**config.mk**
```make
export PLATFORM = asap7
export DESIGN_NAME = ds_mem_master
export DESIGN_NICKNAME = d
export VERILOG_FILES = /design/src/rtl/ds_pkg.sv /design/src/rtl/ds_addr_gen.sv /design/src/rtl/ds_mem_master.sv
export SDC_FILE = /design/constraint.sdc
export NUM_CORES = 1
export LEC_CHECK = 0
export BUFFER_PORTS_ARGS = -buffer_cell BUFx2_ASAP7_75t_R
export CORE_MARGIN = 2.5
export CORE_UTILIZATION = 48
export CORNER = BC
export DETAILED_ROUTE_END_ITERATION = 16
export PLACE_DENSITY_LB_ADDON = 0.15
export SETUP_SLACK_MARGIN = 30.0
export SKIP_CTS_REPAIR_TIMING = 1
export SLEW_MARGIN = 20
export SYNTH_ARGS = -nofsm -noshare
export SYNTH_HDL_FRONTEND = slang
export SYNTH_SLANG_ARGS = --single-unit
```
**constraint.sdc**
```tcl
# times in ps, capacitances in fF
create_clock -name clk -period 200 [get_ports clk]
set_input_delay 40 -clock clk [delete_from_list [all_inputs] [get_ports clk]]
set_output_delay 40 -clock clk [all_outputs]
set_load 5 [all_outputs]
```
**src/rtl/ds_pkg.sv**
```systemverilog
// Shared widths and FSM state encoding for the image down-sampling master.
package ds_pkg;

  localparam int unsigned ADDR_W = 24;
  localparam int unsigned DATA_W = 24;
  localparam int unsigned PIX_W  = 8;
  // Four 8-bit pixels sum to at most 1020, which fits in 10 bits.
  localparam int unsigned ACC_W  = 10;

  typedef enum logic [2:0] {
    StIdle,
    StRd0,
    StRd1,
    StRd2,
    StRd3,
    StWr,
    StDone
  } ds_state_e;

endpackage

```
**src/rtl/ds_addr_gen.sv**
```systemverilog
// Output-pixel counters and source/destination address generation.
// The counters walk the down-sampled image row by row with the column
// counter running fastest; quad selects one pixel of the 2x2 source block.
module ds_addr_gen
  import ds_pkg::*;
#(
  parameter int unsigned       IMG_W    = 256,
  parameter logic [ADDR_W-1:0] SRC_BASE = 24'd0,
  parameter logic [ADDR_W-1:0] DST_BASE = 24'd131072
) (
  input  logic              clk,
  input  logic              reset,
  input  logic              clear,
  input  logic              advance,
  input  logic [1:0]        quad,
  output logic [ADDR_W-1:0] src_addr,
  output logic [ADDR_W-1:0] dst_addr,
  output logic              last
);

  localparam int unsigned HALF_W = IMG_W / 2;
  localparam int unsigned LOG_W  = $clog2(IMG_W);
  // Keep the counters at least one bit wide for the degenerate 2x2 image.
  localparam int unsigned CNT_W  = (HALF_W > 1) ? $clog2(HALF_W) : 1;
  localparam logic [CNT_W-1:0] CntMax = CNT_W'(HALF_W - 1);

  logic [CNT_W-1:0]  r_q, r_d;
  logic [CNT_W-1:0]  c_q, c_d;
  logic [ADDR_W-1:0] r_ext, c_ext;
  logic [ADDR_W-1:0] blk_base;

  // Next counter values: clear on a new pass, step column then row after each write.
  always_comb begin
    r_d = r_q;
    c_d = c_q;
    if (clear) begin
      r_d = '0;
      c_d = '0;
    end else if (advance) begin
      if (c_q == CntMax) begin
        c_d = '0;
        r_d = (r_q == CntMax) ? '0 : r_q + 1'b1;
      end else begin
        c_d = c_q + 1'b1;
      end
    end
  end

  // Counter registers.
  always_ff @(posedge clk) begin
    if (reset) begin
      r_q <= '0;
      c_q <= '0;
    end else begin
      r_q <= r_d;
      c_q <= c_d;
    end
  end

  // Address arithmetic; all sums wrap modulo 2^ADDR_W.
  always_comb begin
    r_ext    = ADDR_W'(r_q);
    c_ext    = ADDR_W'(c_q);
    blk_base = SRC_BASE + (r_ext << (LOG_W + 1)) + (c_ext << 1);
    src_addr = blk_base + (quad[1] ? ADDR_W'(IMG_W) : '0) + ADDR_W'(quad[0]);
    dst_addr = DST_BASE + (r_ext << (LOG_W - 1)) + c_ext;
    last     = (r_q == CntMax) && (c_q == CntMax);
  end

endmodule

```
**src/rtl/ds_mem_master.sv**
```systemverilog
// Memory-side initiator: reads each 2x2 block of the source image, averages
// it with a truncating divide by four and writes one output word per block.
module ds_mem_master
  import ds_pkg::*;
#(
  parameter int unsigned       IMG_W    = 256,
  parameter logic [ADDR_W-1:0] SRC_BASE = 24'd0,
  parameter logic [ADDR_W-1:0] DST_BASE = 24'd131072
) (
  input  logic              clk,
  input  logic              reset,
  input  logic              start,
  output logic              busy,
  output logic              done,
  output logic [ADDR_W-1:0] mem_addr,
  output logic              mem_read,
  output logic              mem_write,
  output logic [DATA_W-1:0] mem_wdata,
  input  logic [DATA_W-1:0] mem_rdata
);

  ds_state_e         state_q, state_d;
  logic [ACC_W-1:0]  acc_q;
  logic [PIX_W-1:0]  pix;
  logic [1:0]        quad;
  logic              ag_clear, ag_advance, ag_last;
  logic [ADDR_W-1:0] src_addr, dst_addr;
  logic              unused_rdata;

  assign pix          = mem_rdata[PIX_W-1:0];
  assign unused_rdata = ^mem_rdata[DATA_W-1:PIX_W];
  assign ag_clear     = (state_q == StIdle) && start;
  assign ag_advance   = (state_q == StWr);

  ds_addr_gen #(
    .IMG_W   (IMG_W),
    .SRC_BASE(SRC_BASE),
    .DST_BASE(DST_BASE)
  ) u_addr_gen (
    .clk     (clk),
    .reset   (reset),
    .clear   (ag_clear),
    .advance (ag_advance),
    .quad    (quad),
    .src_addr(src_addr),
    .dst_addr(dst_addr),
    .last    (ag_last)
  );

  // State register.
  always_ff @(posedge clk) begin
    if (reset) begin
      state_q <= StIdle;
    end else begin
      state_q <= state_d;
    end
  end

  // Next-state logic; start is only looked at in idle.
  always_comb begin
    state_d = state_q;
    unique case (state_q)
      StIdle:  if (start) state_d = StRd0;
      StRd0:   state_d = StRd1;
      StRd1:   state_d = StRd2;
      StRd2:   state_d = StRd3;
      StRd3:   state_d = StWr;
      StWr:    state_d = ag_last ? StDone : StRd0;
      StDone:  state_d = StIdle;
      default: state_d = StIdle;
    endcase
  end

  // Block accumulator: load on the first read, add on the remaining three.
  always_ff @(posedge clk) begin
    if (reset) begin
      acc_q <= '0;
    end else begin
      unique case (state_q)
        StRd0:               acc_q <= ACC_W'(pix);
        StRd1, StRd2, StRd3: acc_q <= acc_q + ACC_W'(pix);
        default:             acc_q <= acc_q;
      endcase
    end
  end

  // Output decode; strobes are masked by reset so no access lands on a reset edge.
  always_comb begin
    busy      = (state_q != StIdle);
    done      = (state_q == StDone);
    quad      = 2'd0;
    mem_read  = 1'b0;
    mem_write = 1'b0;
    mem_addr  = '0;
    mem_wdata = '0;
    unique case (state_q)
      StRd0, StRd1, StRd2, StRd3: begin
        unique case (state_q)
          StRd1:   quad = 2'd1;
          StRd2:   quad = 2'd2;
          StRd3:   quad = 2'd3;
          default: quad = 2'd0;
        endcase
        mem_read = !reset;
        mem_addr = src_addr;
      end
      StWr: begin
        mem_write = !reset;
        mem_addr  = dst_addr;
        mem_wdata = {{(DATA_W - PIX_W){1'b0}}, acc_q[ACC_W-1:2]};
      end
      default: ;
    endcase
  end

endmodule

```
* After elaboration in Yosys (flattened, before gate mapping)
Index checks and enable logic that the tools add are counted.
** Word-level totals
- Register bits after elaboration :: 27
- Input port bits :: 27
- Output and inout port bits :: 52
- Logic and storage cells :: 44
** Operators by class
- Add/subtract/negate cells :: 8
- Eq/ne operators :: 9
- Multiplexer cells :: 13
- Reduce and logical (&&, ||, !) cells :: 10
** Operators by type and width (count)
- 24-bit case mux with 2 select lines :: 1
- 24-bit by 1-bit adder with 24-bit output :: 1
- 24-bit adder :: 1
- 24-bit by 7-bit adder with 24-bit output :: 1
- 10-bit case mux with 2 select lines :: 1
- 18-bit by 14-bit adder with 19-bit output (first input constant) :: 1
- 3-bit case mux with 6 select lines :: 1
- 16-bit by 8-bit adder with 17-bit output :: 1
- 7-bit by 1-bit adder with 7-bit output (second input constant) :: 2
- 7-bit equality test (second input constant) :: 2
- 7-bit two-way mux :: 2
- 10-bit by 8-bit adder with 10-bit output :: 1
- 3-bit equality test (second input constant) :: 3
- 9-bit two-way mux :: 1
- 8-bit two-way mux :: 1
- 3-bit by 2-bit equality test with 1-bit output (second input constant) :: 2
- 3-bit two-way mux :: 2
- 2-bit case mux with 3 select lines :: 1
- 4-bit OR reduction :: 1
- 3-bit by 1-bit equality test with 1-bit output (second input constant) :: 1
- 3-bit logical NOT :: 1
- 3-bit nonzero test :: 1
- 3-bit OR reduction :: 1
- 1-bit logical AND :: 2
- other kinds (7) :: 8

* Logic depth before layout (Yosys ltp)
Gate-level depths: netlist of run 1.
- Depth in word-level cells :: 7
- Depth in mapped cells :: 9
- Gate-level depth less buffers :: 9

* Hierarchy
From an unflattened synthesis of run 1, not the netlist that was laid out.
** Unflattened totals
- Cell total of the unflattened synthesis :: 340
- Area, all modules :: 37.412 µm²
** By module, submodules not included
- ds_mem_master :: times used 1, cells each 227, area an instance 25.092 µm², seq. area each 3.791 µm²
- ds_addr_gen :: times used 1, cells each 113, area an instance 12.320 µm², seq. area each 4.082 µm²

* Worst setup path after synthesis of run 1
No wires, ideal clock.
- Path kind :: flip-flop to output port
- From :: reg state_q[2]
- To :: out mem_addr[10]
- Arrival :: 190.6 ps
- Data required time :: 160.0 ps
- Setup slack :: -30.6 ps
- Stages on the path, launching flop included :: 8
- Buffers on the path :: 3
- Path through :: DFFHQNx1 BUFx2 INVx1 OR3x1 AND3x1 BUFx3 BUFx2 OAI22x1
** Between the ends
- Cells in the longest elaborated chain, start to end :: 7
- Elaborated cells on any way between the ends :: 12
- Classes of those cells :: add/sub (2); eq/ne (5); mux (4); reduce/logical (1)
** Ends and longest elaborated chain
- from (decl) :: line ds_mem_master.sv:22 : ds_state_e state_q, state_d;
- from (signal assigned) :: line ds_mem_master.sv:53 : state_q <= StIdle;
- from (signal assigned) :: line ds_mem_master.sv:55 : state_q <= state_d;
- 3-bit equality test (tied with other cells) :: line ds_mem_master.sv:96, ds_mem_master.sv:98
- 2-bit case mux with 3 select lines or 4-bit OR reduction (tied branches) :: line ds_mem_master.sv:98, ds_mem_master.sv:96
- 2-bit two-way mux :: line ds_mem_master.sv:96 : unique case (state_q)
- 9-bit two-way mux :: line ds_addr_gen.sv:65 : src_addr = blk_base + (quad[1] ? ADDR_W'(IMG_W) : '0) + ADDR_W'(quad[0]);
- 24-bit adder :: line ds_addr_gen.sv:65
- 24-bit by 1-bit adder with 24-bit output :: line ds_addr_gen.sv:65
- 24-bit case mux with 2 select lines * :: line ds_mem_master.sv:96
- to (decl) :: line ds_mem_master.sv:15 : output logic [ADDR_W-1:0] mem_addr,
Every way passes the cells marked *; elsewhere a longest branch is shown, timed or not.

* Final worst setup path of run 1
- From :: reg state_q[1]
- To :: out mem_addr[1]
** Between the ends
- Cells in the longest elaborated chain, start to end :: 5
- Elaborated cells on any way between the ends :: 10
- Classes of those cells :: add/sub (1); eq/ne (5); mux (3); reduce/logical (1)
** Ends and longest elaborated chain (line)
- 3-bit equality test (tied with other cells) :: ds_mem_master.sv:96, ds_mem_master.sv:98
- 2-bit case mux with 3 select lines or 4-bit OR reduction (tied branches) :: ds_mem_master.sv:98, ds_mem_master.sv:96
- 2-bit two-way mux :: ds_mem_master.sv:96
- 24-bit by 1-bit adder with 24-bit output :: ds_addr_gen.sv:65
- 24-bit case mux with 2 select lines * :: ds_mem_master.sv:96
Marks and branches as above.

==> metrics.txt, run 1 <==
R2R Setup Slk -24 ps; Synth-to-Final Area Change 45.1%; antenna-violating nets left 0; Reg2Reg Depth 9; CP top delay family flip-flops; Critical Path AT about 210 ps; Synth area leader DFFHQNx1; worst r2r src state_q[2]; Port Buffer Count 39; Final Net Count 428; die area about 180 µm²; CTS Sinks 27; top cells by area, synth DFFHQNx1 23%, BUFx2 8.8%, OAI22x1 5.6%; ys flop type DFFHQNx1; final instance area 49.2 µm²; final-report setup violation count 40; Hold Fails Final Rpt 0; via count around 3000; 1st-iter DRT viols 24; diodes inserted 0; worst-path maximum fanout 5; CP max stage delay between 50 and 60 ps; Synth Area per Inst around 0.11 µm²; I/O pins 79; Worst-Skew Late Latency 41 ps; Synth cell types 38; skew final 5.22 ps; post-DR vias/cell roughly 6.5; slew of the pin with the lowest slew margin 81.4 ps; type of destination of the critical path output pin; Rows 30; Avg WL per Cell approximately 1.9 µm; Hold Crit Class input pin to flip-flop; status finished, violations left; Die Span Y 13.4 µm; Core Util, Final 0.731; # fillers 353; Seq cells post-synth 27; synthesized area between 30 and 40 µm²; unrepaired setup endpoints after global routing yes; worst relative slew slack 0.746; max_cap viols 0; Worst Hold End acc_q[3]; min cycle time layout 250 ps; overall routing resource usage 0.0521; CTS max path bufs 2; total power between 0.8 and 0.9 mW; final WL 859 µm; die width around 13 µm; Fmax between 4000 and 5000 MHz; DP Wirelength 664 µm; initial core utilization 0.503; Pins Over Slew Limit 0; Setup WS post-layout -50.0 ps; Warnings, synthesis 1; vias in the first global route around 2700; Post-route DRC 0; P_leak 40.3 nW; worst path bufs/invs 3; gr ovfl total 0; WS Path Type flip-flop to output pin; critical path required time roughly 160 ps; Post-Synthesis Cells roughly 300; CP Launch Type flip-flop; Slowest cell on crit path DFFHQNx2; largest net degree at the start of global routing 18; Worst Hold Launch reset; Post-Route Setup TNS -1177 ps; worst vdd ir 6660 µV; FFs w/ async S/R, synth 0; Placed Area 42.8 µm²; violated checks setup timing; core footprint around 67 µm²; register area share after synthesis 0.232; Yosys top cell area share 0.232; clk root buf BUFx2; fin crit share 1.25; cell-by-cell trace of the critical path BUFx6f -> NAND2x2 -> OR2x6 -> AND3x4 -> BUFx3 -> OAI22x1 -> BUFx3; worst r2r dst u_addr_gen.r_q[5]; hold depth 3; CTS tree done; Inserted Clock Buffers 3; H-tree Lvls 1; Power Dens Cells about 16000 nW/µm²; Worst-path clk slew between 30 and 40 ps; placer congestion estimate approximately 0.54; first-pass GRT wire length 1240 µm; Critical Path Most Common Cell BUFx3; ratio of cells with drive above 1 in the final layout 0.564; total iterations of the first detailed-routing run 4
kinds of logic (layout without fill, tap and decap cells):
family                     Yosys count  after routing  share of synthesized area
and+or+nand+nor                    121            121                      0.329
AOI/OAI and AO/OA                   61             62                      0.234
other                                1             23                    0.00129
xor gates and xnor gates            11             11                     0.0520
buffers and inverters               72            151                      0.134
DFF                                 27             27                      0.232
adders and majority gates            4              4                     0.0176
cells in the mapped netlist, types with 11 or more instances:
cell type and n:
NAND2x1 19, INVx1 28, DFFHQNx1 27, AND3x1 19, OR3x1 17, BUFx2 41
AND2x2 15, NOR2x1 18, AO21x1 11, OAI22x1 13
cell type report:
cell class / instances / area (µm²) / share of cell area
tie: 23 / 1.01 / 0.0204
tap: 60 / 1.75 / 0.0356
sequential: 27 / 7.98 / 0.162
timing repair buffer: 119 / 13.0 / 0.264
clock buffer: 4 / 0.656 / 0.0133
inverter: 28 / 1.41 / 0.0287
multi-input combinational: 198 / 23.4 / 0.476
where the power goes:
group,internal [mW],total (mW),switching [mW]
Sequential,0.229,0.247,0.0185
Clock,0.0875,0.156,0.0688
Combinational,0.206,0.404,0.198
Total,0.522,0.808,0.286
registers in the layout (all words and copies together), names as in the netlist:
| name | flops |
|---|---|
| u_addr_gen.r_q | 7 |
| u_addr_gen.c_q | 7 |
| state_q | 3 |
| acc_q | 10 |
worst max-delay path by stage:
| stage | start | endpoint | cells after the start |
|---|---|---|---|
| floorplan | u_addr_gen.c_q[0] | u_addr_gen.r_q[4] | 6 |
| global placement | state_q[1] | mem_addr[10] | 6 |
| detailed placement | state_q[1] | mem_addr[10] | 6 |
| CTS | state_q[1] | mem_addr[10] | 6 |
| global route | state_q[1] | mem_addr[1] | 7 |
| finish | state_q[1] | mem_addr[1] | 7 |
per-stage QoR:
step | worst slack (ps) | hold WS, ps | std cells
after global routing | -55.3 | 28.5 | 459
after global placement | -13.2 | 53.0 | 430
after detailed placement | -13.5 | 53.2 | 430
final | -50.0 | 28.2 | 459
after floorplan | -17.1 | 47.5 | 319
after CTS | -61.4 | 27.2 | 434
layer usage:
layer	share of wire	vias up	track usage	routed length, µm
M7	0	-	0	0
M6	0	0	0	0
M5	0.057	0	0.0191	49
M4	0.10	42	0.0230	88
M3	0.48	163	0.104	413
M2	0.36	1560	0.106	307
M1	-	1197	-	-
cell usage in the layout, fill, tap and decap left out, drive strengths merged, types with 9 or more instances in the layout:
| cell | synthesis | routed |
|---|---|---|
| OA21 | 9 | 10 |
| DFFHQN | 27 | 27 |
| AND3 | 19 | 19 |
| TIELO | 1 | 23 |
| AO21 | 11 | 11 |
| NOR2 | 18 | 18 |
| INV | 28 | 28 |
| OR4 | 9 | 9 |
| BUF | 44 | 123 |
| AND2 | 16 | 16 |
| OR3 | 17 | 17 |
| OAI22 | 13 | 13 |
| NAND2 | 19 | 19 |
| OR2 | 9 | 9 |
worst register-to-register path, stage by stage, from the launching register on:
cell,delay (ps)
DFFHQNx1,50
BUFx6f,20
OR3x2,29
BUFx6f,17
BUFx12f,16
BUFx3,15
BUFx4f,12
OR3x1,21
XOR2x2,24
AND2x2,14
Note: power is estimated with default switching activity, not from simulation.
==> run 2, diff against run 1 <==
- REMOVE_ABC_BUFFERS: not set -> 1
==> run 2 against run 1 <==
The run still ends with setup timing unresolved. Flip-flop and latch count did not move. Via count rose by 0.17%. Register-to-register slack got worse by 13 ps. Hold slack got worse by 1.3 ps. Sequential share of layout area rose by 0.22 points. Core utilization fell by 1.8 points. Fmax fell by 0.23%. Total power fell by 9.9%. Sequential power barely moved. Final area fell by 2.4%.
==> metrics.txt, run 2 (synthesis results as in run 1) <==
final-report setup violation count 49; placer congestion estimate about 0.53; hold slack 26.9 ps; die area 180 µm²; max_cap viols 0; ratio of cells with drive above 1 in the final layout 0.512; antenna-violating nets left 0; clk root buf BUFx2; Post-Route Setup TNS -1472 ps; Fmax around 4000 MHz; CTS max path bufs 2; overall routing resource usage 0.0517; switching power ~0.27 mW; Avg WL per Cell between 1.5 and 2 µm; Comb pwr share 0.535; Core Util, Final 0.713; Setup WS post-layout -50.5 ps; Power Dens Cells ~15000 nW/µm²; die width ~13 µm; sequential share of power 0.338; Port Buffer Count 39; fin crit share 1.25; via count ~3000; H-tree Lvls 1; WS Path Type flip-flop to output pin; worst relative slew slack 0.842; slew of the pin with the lowest slew margin between 50 and 60 ps; final WL about 880 µm; violated checks setup timing; vias in the first global route around 2600; critical path required time roughly 160 ps; min cycle time layout 251 ps; CTS tree done; Rows 30; Clock power frac 0.128; biggest regs acc_q (10), u_addr_gen.c_q (7), u_addr_gen.r_q (7); core footprint slightly below 70 µm²; worst r2r src state_q[1]; Hold Fails Final Rpt 0; Hold Crit Class input pin to flip-flop; total iterations of the first detailed-routing run 2; first-pass GRT wire length 1230 µm; Final Net Count roughly 440; post-DR vias/cell 6.37; gr ovfl total 0; 1st-iter DRT viols 86; Worst Hold Launch reset; Inserted Clock Buffers 3; most common cell after layout, fill and taps aside BUFx3; diodes inserted 0; worst vdd ir roughly 3600 µV; Worst-Skew Late Latency approximately 40 ps; Worst-path clk slew between 30 and 40 ps; flip-flop count of the largest register after layout 10; initial core utilization 0.503; DP Wirelength 655 µm; CTS Sinks 27; worst-path maximum fanout 7; Die Span Y 13.4 µm; Sw Ratio 0.377; unrepaired setup endpoints after global routing yes; skew final between 4 and 5 ps; CP Launch Type flip-flop; I/O pins between 70 and 80; Critical Path AT between 200 and 250 ps; P_int 0.453 mW; Reg with most FFs acc_q; final instance area between 40 and 50 µm²; crit path from state_q[1]; largest net degree at the start of global routing 15; Placed Area between 40 and 50 µm²; Pins Over Slew Limit 0; P_leak approximately 38 nW; type of destination of the critical path output pin; Synth-to-Final Area Change 41.6%; commonest non-fill, non-tap cells in the layout 86 x BUFx3, 26 x DFFHQNx1, 26 x BUFx6f; status finished, violations left; Post-route DRC 0
run 2: changes by cell type in the layout (fill, tap and decap cells not counted), moves of 3 or more:
cell      delta
NOR2x1       +8
INVx2        -3
DFFHQNx1     +6
DFFHQNx2     -6
NAND2x1      +3
NAND2x2      -3
BUFx3       +17
INVx1        +5
BUFx6f       -8
NOR2x2       -8
run 2: per-stage QoR:
stage / setup slack (ps) / instances / power (mW)
6_report: -50.5 / 466 / 0.728
5_1_grt: -56.1 / 466 / 0.749
4_1_cts: -57.0 / 438 / 0.669
3_5_place_dp: -11.3 / 434 / 0.583
3_3_place_gp: -10.7 / 434 / 0.580
2_1_floorplan: -118 / 275 / 0.483
run 2: worst max-delay path, stage by stage (launching register included):
cell,delay (ps)
DFFHQNx1,49
BUFx3,21
NAND2x2,8
OR2x2,20
AND3x4,23
BUFx6f,16
OAI22x1,10
BUFx3,18
run 2: path summary, 6_finish.rpt:
path	endpoint	cells after the start	slack (ps)
hold reg to reg	u_addr_gen.c_q[5]	2	55
setup reg to reg	acc_q[5]	11	-37
hold / removal	acc_q[1]	3	27
setup / recovery	mem_addr[7]	7	-51
run 2: power by group through the flow:
stage	clock network (mW)	registers [mW]	logic, mW
after global placement	0	0.251	0.330
after global routing	0.0987	0.247	0.403
after detailed placement	0	0.251	0.331
after floorplan	0	0.257	0.226
after CTS	0.0931	0.243	0.332
final	0.0930	0.246	0.389
run 2: metal layers:
metal / global-route usage / wire length (µm) / vias to the layer above
M1: - / - / 1211
M2: 0.103 / 315 / 1557
M3: 0.109 / 448 / 165
M4: 0.0225 / 85 / 34
M5: 0.0144 / 27 / 0
M6: 0 / 0 / 0
M7: 0 / 0 / -
run 2: area by class of cell:
type | instances | area (µm²)
Multi-Input combinational cell | 198 | 22.7
Fill cell | 326 | 19.3
Timing Repair Buffer | 126 | 13.1
Sequential cell | 27 | 7.89
Tap cell | 60 | 1.75
Inverter | 28 | 1.31
Tie cell | 23 | 1.01
Clock buffer | 4 | 0.292
==> run 3, diff against run 2 <==
- TNS_END_PERCENT: not set -> 10
==> run 3 against run 2 <==
The flow still finishes with violations (setup timing). Fmax rose by 0.53%. Clock power decreased by 1%. First-iteration DRC count is 21% lower. Hold slack got worse by 0.71 ps. Critical path type unchanged. Highest routed layer unchanged.
==> metrics.txt, run 3 (synthesis results as in run 1) <==
fin crit share 1.25; max_cap viols 0; diodes inserted 0; status finished, violations left; die width between 10 and 15 µm; worst relative slew slack 0.861; M3 wire length roughly 400 µm; CP Launch Type flip-flop; commonest non-fill, non-tap cells in the layout 79 x BUFx3, 26 x INVx1, 26 x DFFHQNx1; biggest regs acc_q (10), u_addr_gen.c_q (7), u_addr_gen.r_q (7); overall routing resource usage 0.0517; Critical Path AT 209 ps; Post-route DRC 0; Reg with most FFs acc_q; DP Wirelength approximately 660 µm; unrepaired setup endpoints after global routing yes; CP max stage delay ~49 ps; placer congestion estimate roughly 0.53; slew of the pin with the lowest slew margin roughly 45 ps; Pins Over Slew Limit 0; core footprint a little under 70 µm²; Rows 30; clk root buf BUFx2; flip-flop count of the largest register after layout 10; I/O pins a little under 80; Power Dens Cells between 15000 and 20000 nW/µm²; largest net degree at the start of global routing 15; gr ovfl total 0; CTS Sinks 27; CTS tree done; total iterations of the first detailed-routing run 4; Hold Fails Final Rpt 0; Port Buffer Count 39; critical path required time 160 ps; die area 180 µm²; most common cell after layout, fill and taps aside BUFx3; worst vdd ir between 3000 and 4000 µV; pre-CTS setup slack -11.3 ps; worst-path maximum fanout 7; Setup WS post-layout -49.2 ps; 1st-iter DRT viols just under 70; final WL just under 800 µm; H-tree Lvls 1; Worst-path clk slew 36 ps; vias in the first global route approximately 2600; hold slack 26.2 ps; P_leak approximately 30 nW; Synth-to-Final Area Change 27.6%; final instance area between 40 and 50 µm²; skew final between 4 and 5 ps; antenna-violating nets left 0; first-pass GRT wire length around 1200 µm; Inserted Clock Buffers 3; Hold Crit Class input pin to flip-flop; post-DR vias/cell approximately 6.4; CTS max path bufs 2; Critical Path Most Common Cell BUFx3; WS Path Type flip-flop to output pin; violated checks setup timing; min cycle time layout roughly 250 ps; ratio of cells with drive above 1 in the final layout 0.454; Core Util, Final 0.642; Die Span Y around 13 µm; CP top delay family buffers and inverters; Slowest cell on crit path DFFHQNx1; Avg WL per Cell around 1.8 µm; Worst-Skew Late Latency slightly below 40 ps; via count around 2800; M2 wire length ~280 µm; Final Net Count 410; final-report setup violation count 34; initial core utilization 0.503; cell-by-cell trace of the critical path BUFx3 -> NAND2x2 -> OR2x2 -> AND3x4 -> BUFx6f -> OAI22x1 -> BUFx3; total power 0.686 mW; M4 wire length 80 µm; type of destination of the critical path output pin; Fmax 4010 MHz; worst path bufs/invs 3; Placed Area 41.7 µm²
-- run 3: cell types whose count changed in the layout (fill, tap and decap cells not counted), sizes merged --
cell	previous run	this run
BUF	130	106
OA21	10	9
-- run 3: worst paths after layout --
kind	from	end	slack [ps]	cells after the start
setup reg to reg	state_q[1]	acc_q[5]	-9	8
hold reg to reg	acc_q[9]	acc_q[9]	55	2
hold / removal	start	state_q[0]	26	3
setup / recovery	state_q[1]	mem_addr[9]	-49	7
-- run 3: area by class of cell --
| type | count | area [µm²] |
|---|---|---|
| tie | 23 | 1.01 |
| multi-input combinational | 197 | 21.9 |
| sequential | 27 | 7.89 |
| clock buffer | 4 | 0.292 |
| fill | 373 | 24.1 |
| timing repair buffer | 102 | 9.19 |
| inverter | 28 | 1.25 |
| tap | 60 | 1.75 |
-- run 3: where the power goes --
group / switching (mW) / internal [mW]
clock: 0.0647 / 0.0270
combinational: 0.177 / 0.173
sequential: 0.0172 / 0.227
total: 0.259 / 0.427
-- run 3: metrics by stage --
step | cells | TNS, ps
2_1_floorplan | 275 | -3147
3_3_place_gp | 434 | -126
3_5_place_dp | 434 | -144
4_1_cts | 438 | -1274
5_1_grt | 441 | -1331
6_report | 441 | -1094
-- run 3: routing by layer --
| layer | vias up | global-route usage | part of all wire |
|---|---|---|---|
| M7 | - | 0 | 0 |
| M2 | 1467 | 0.103 | 0.36 |
| M4 | 32 | 0.0225 | 0.10 |
| M1 | 1159 | - | - |
| M6 | 0 | 0 | 0 |
| M5 | 0 | 0.0144 | 0.035 |
| M3 | 145 | 0.109 | 0.50 |
-- run 3: tightest hold or removal path, cell delays in order --
cell and delay [ps]:
BUFx2 11, OR3x1 18, AND3x1 11
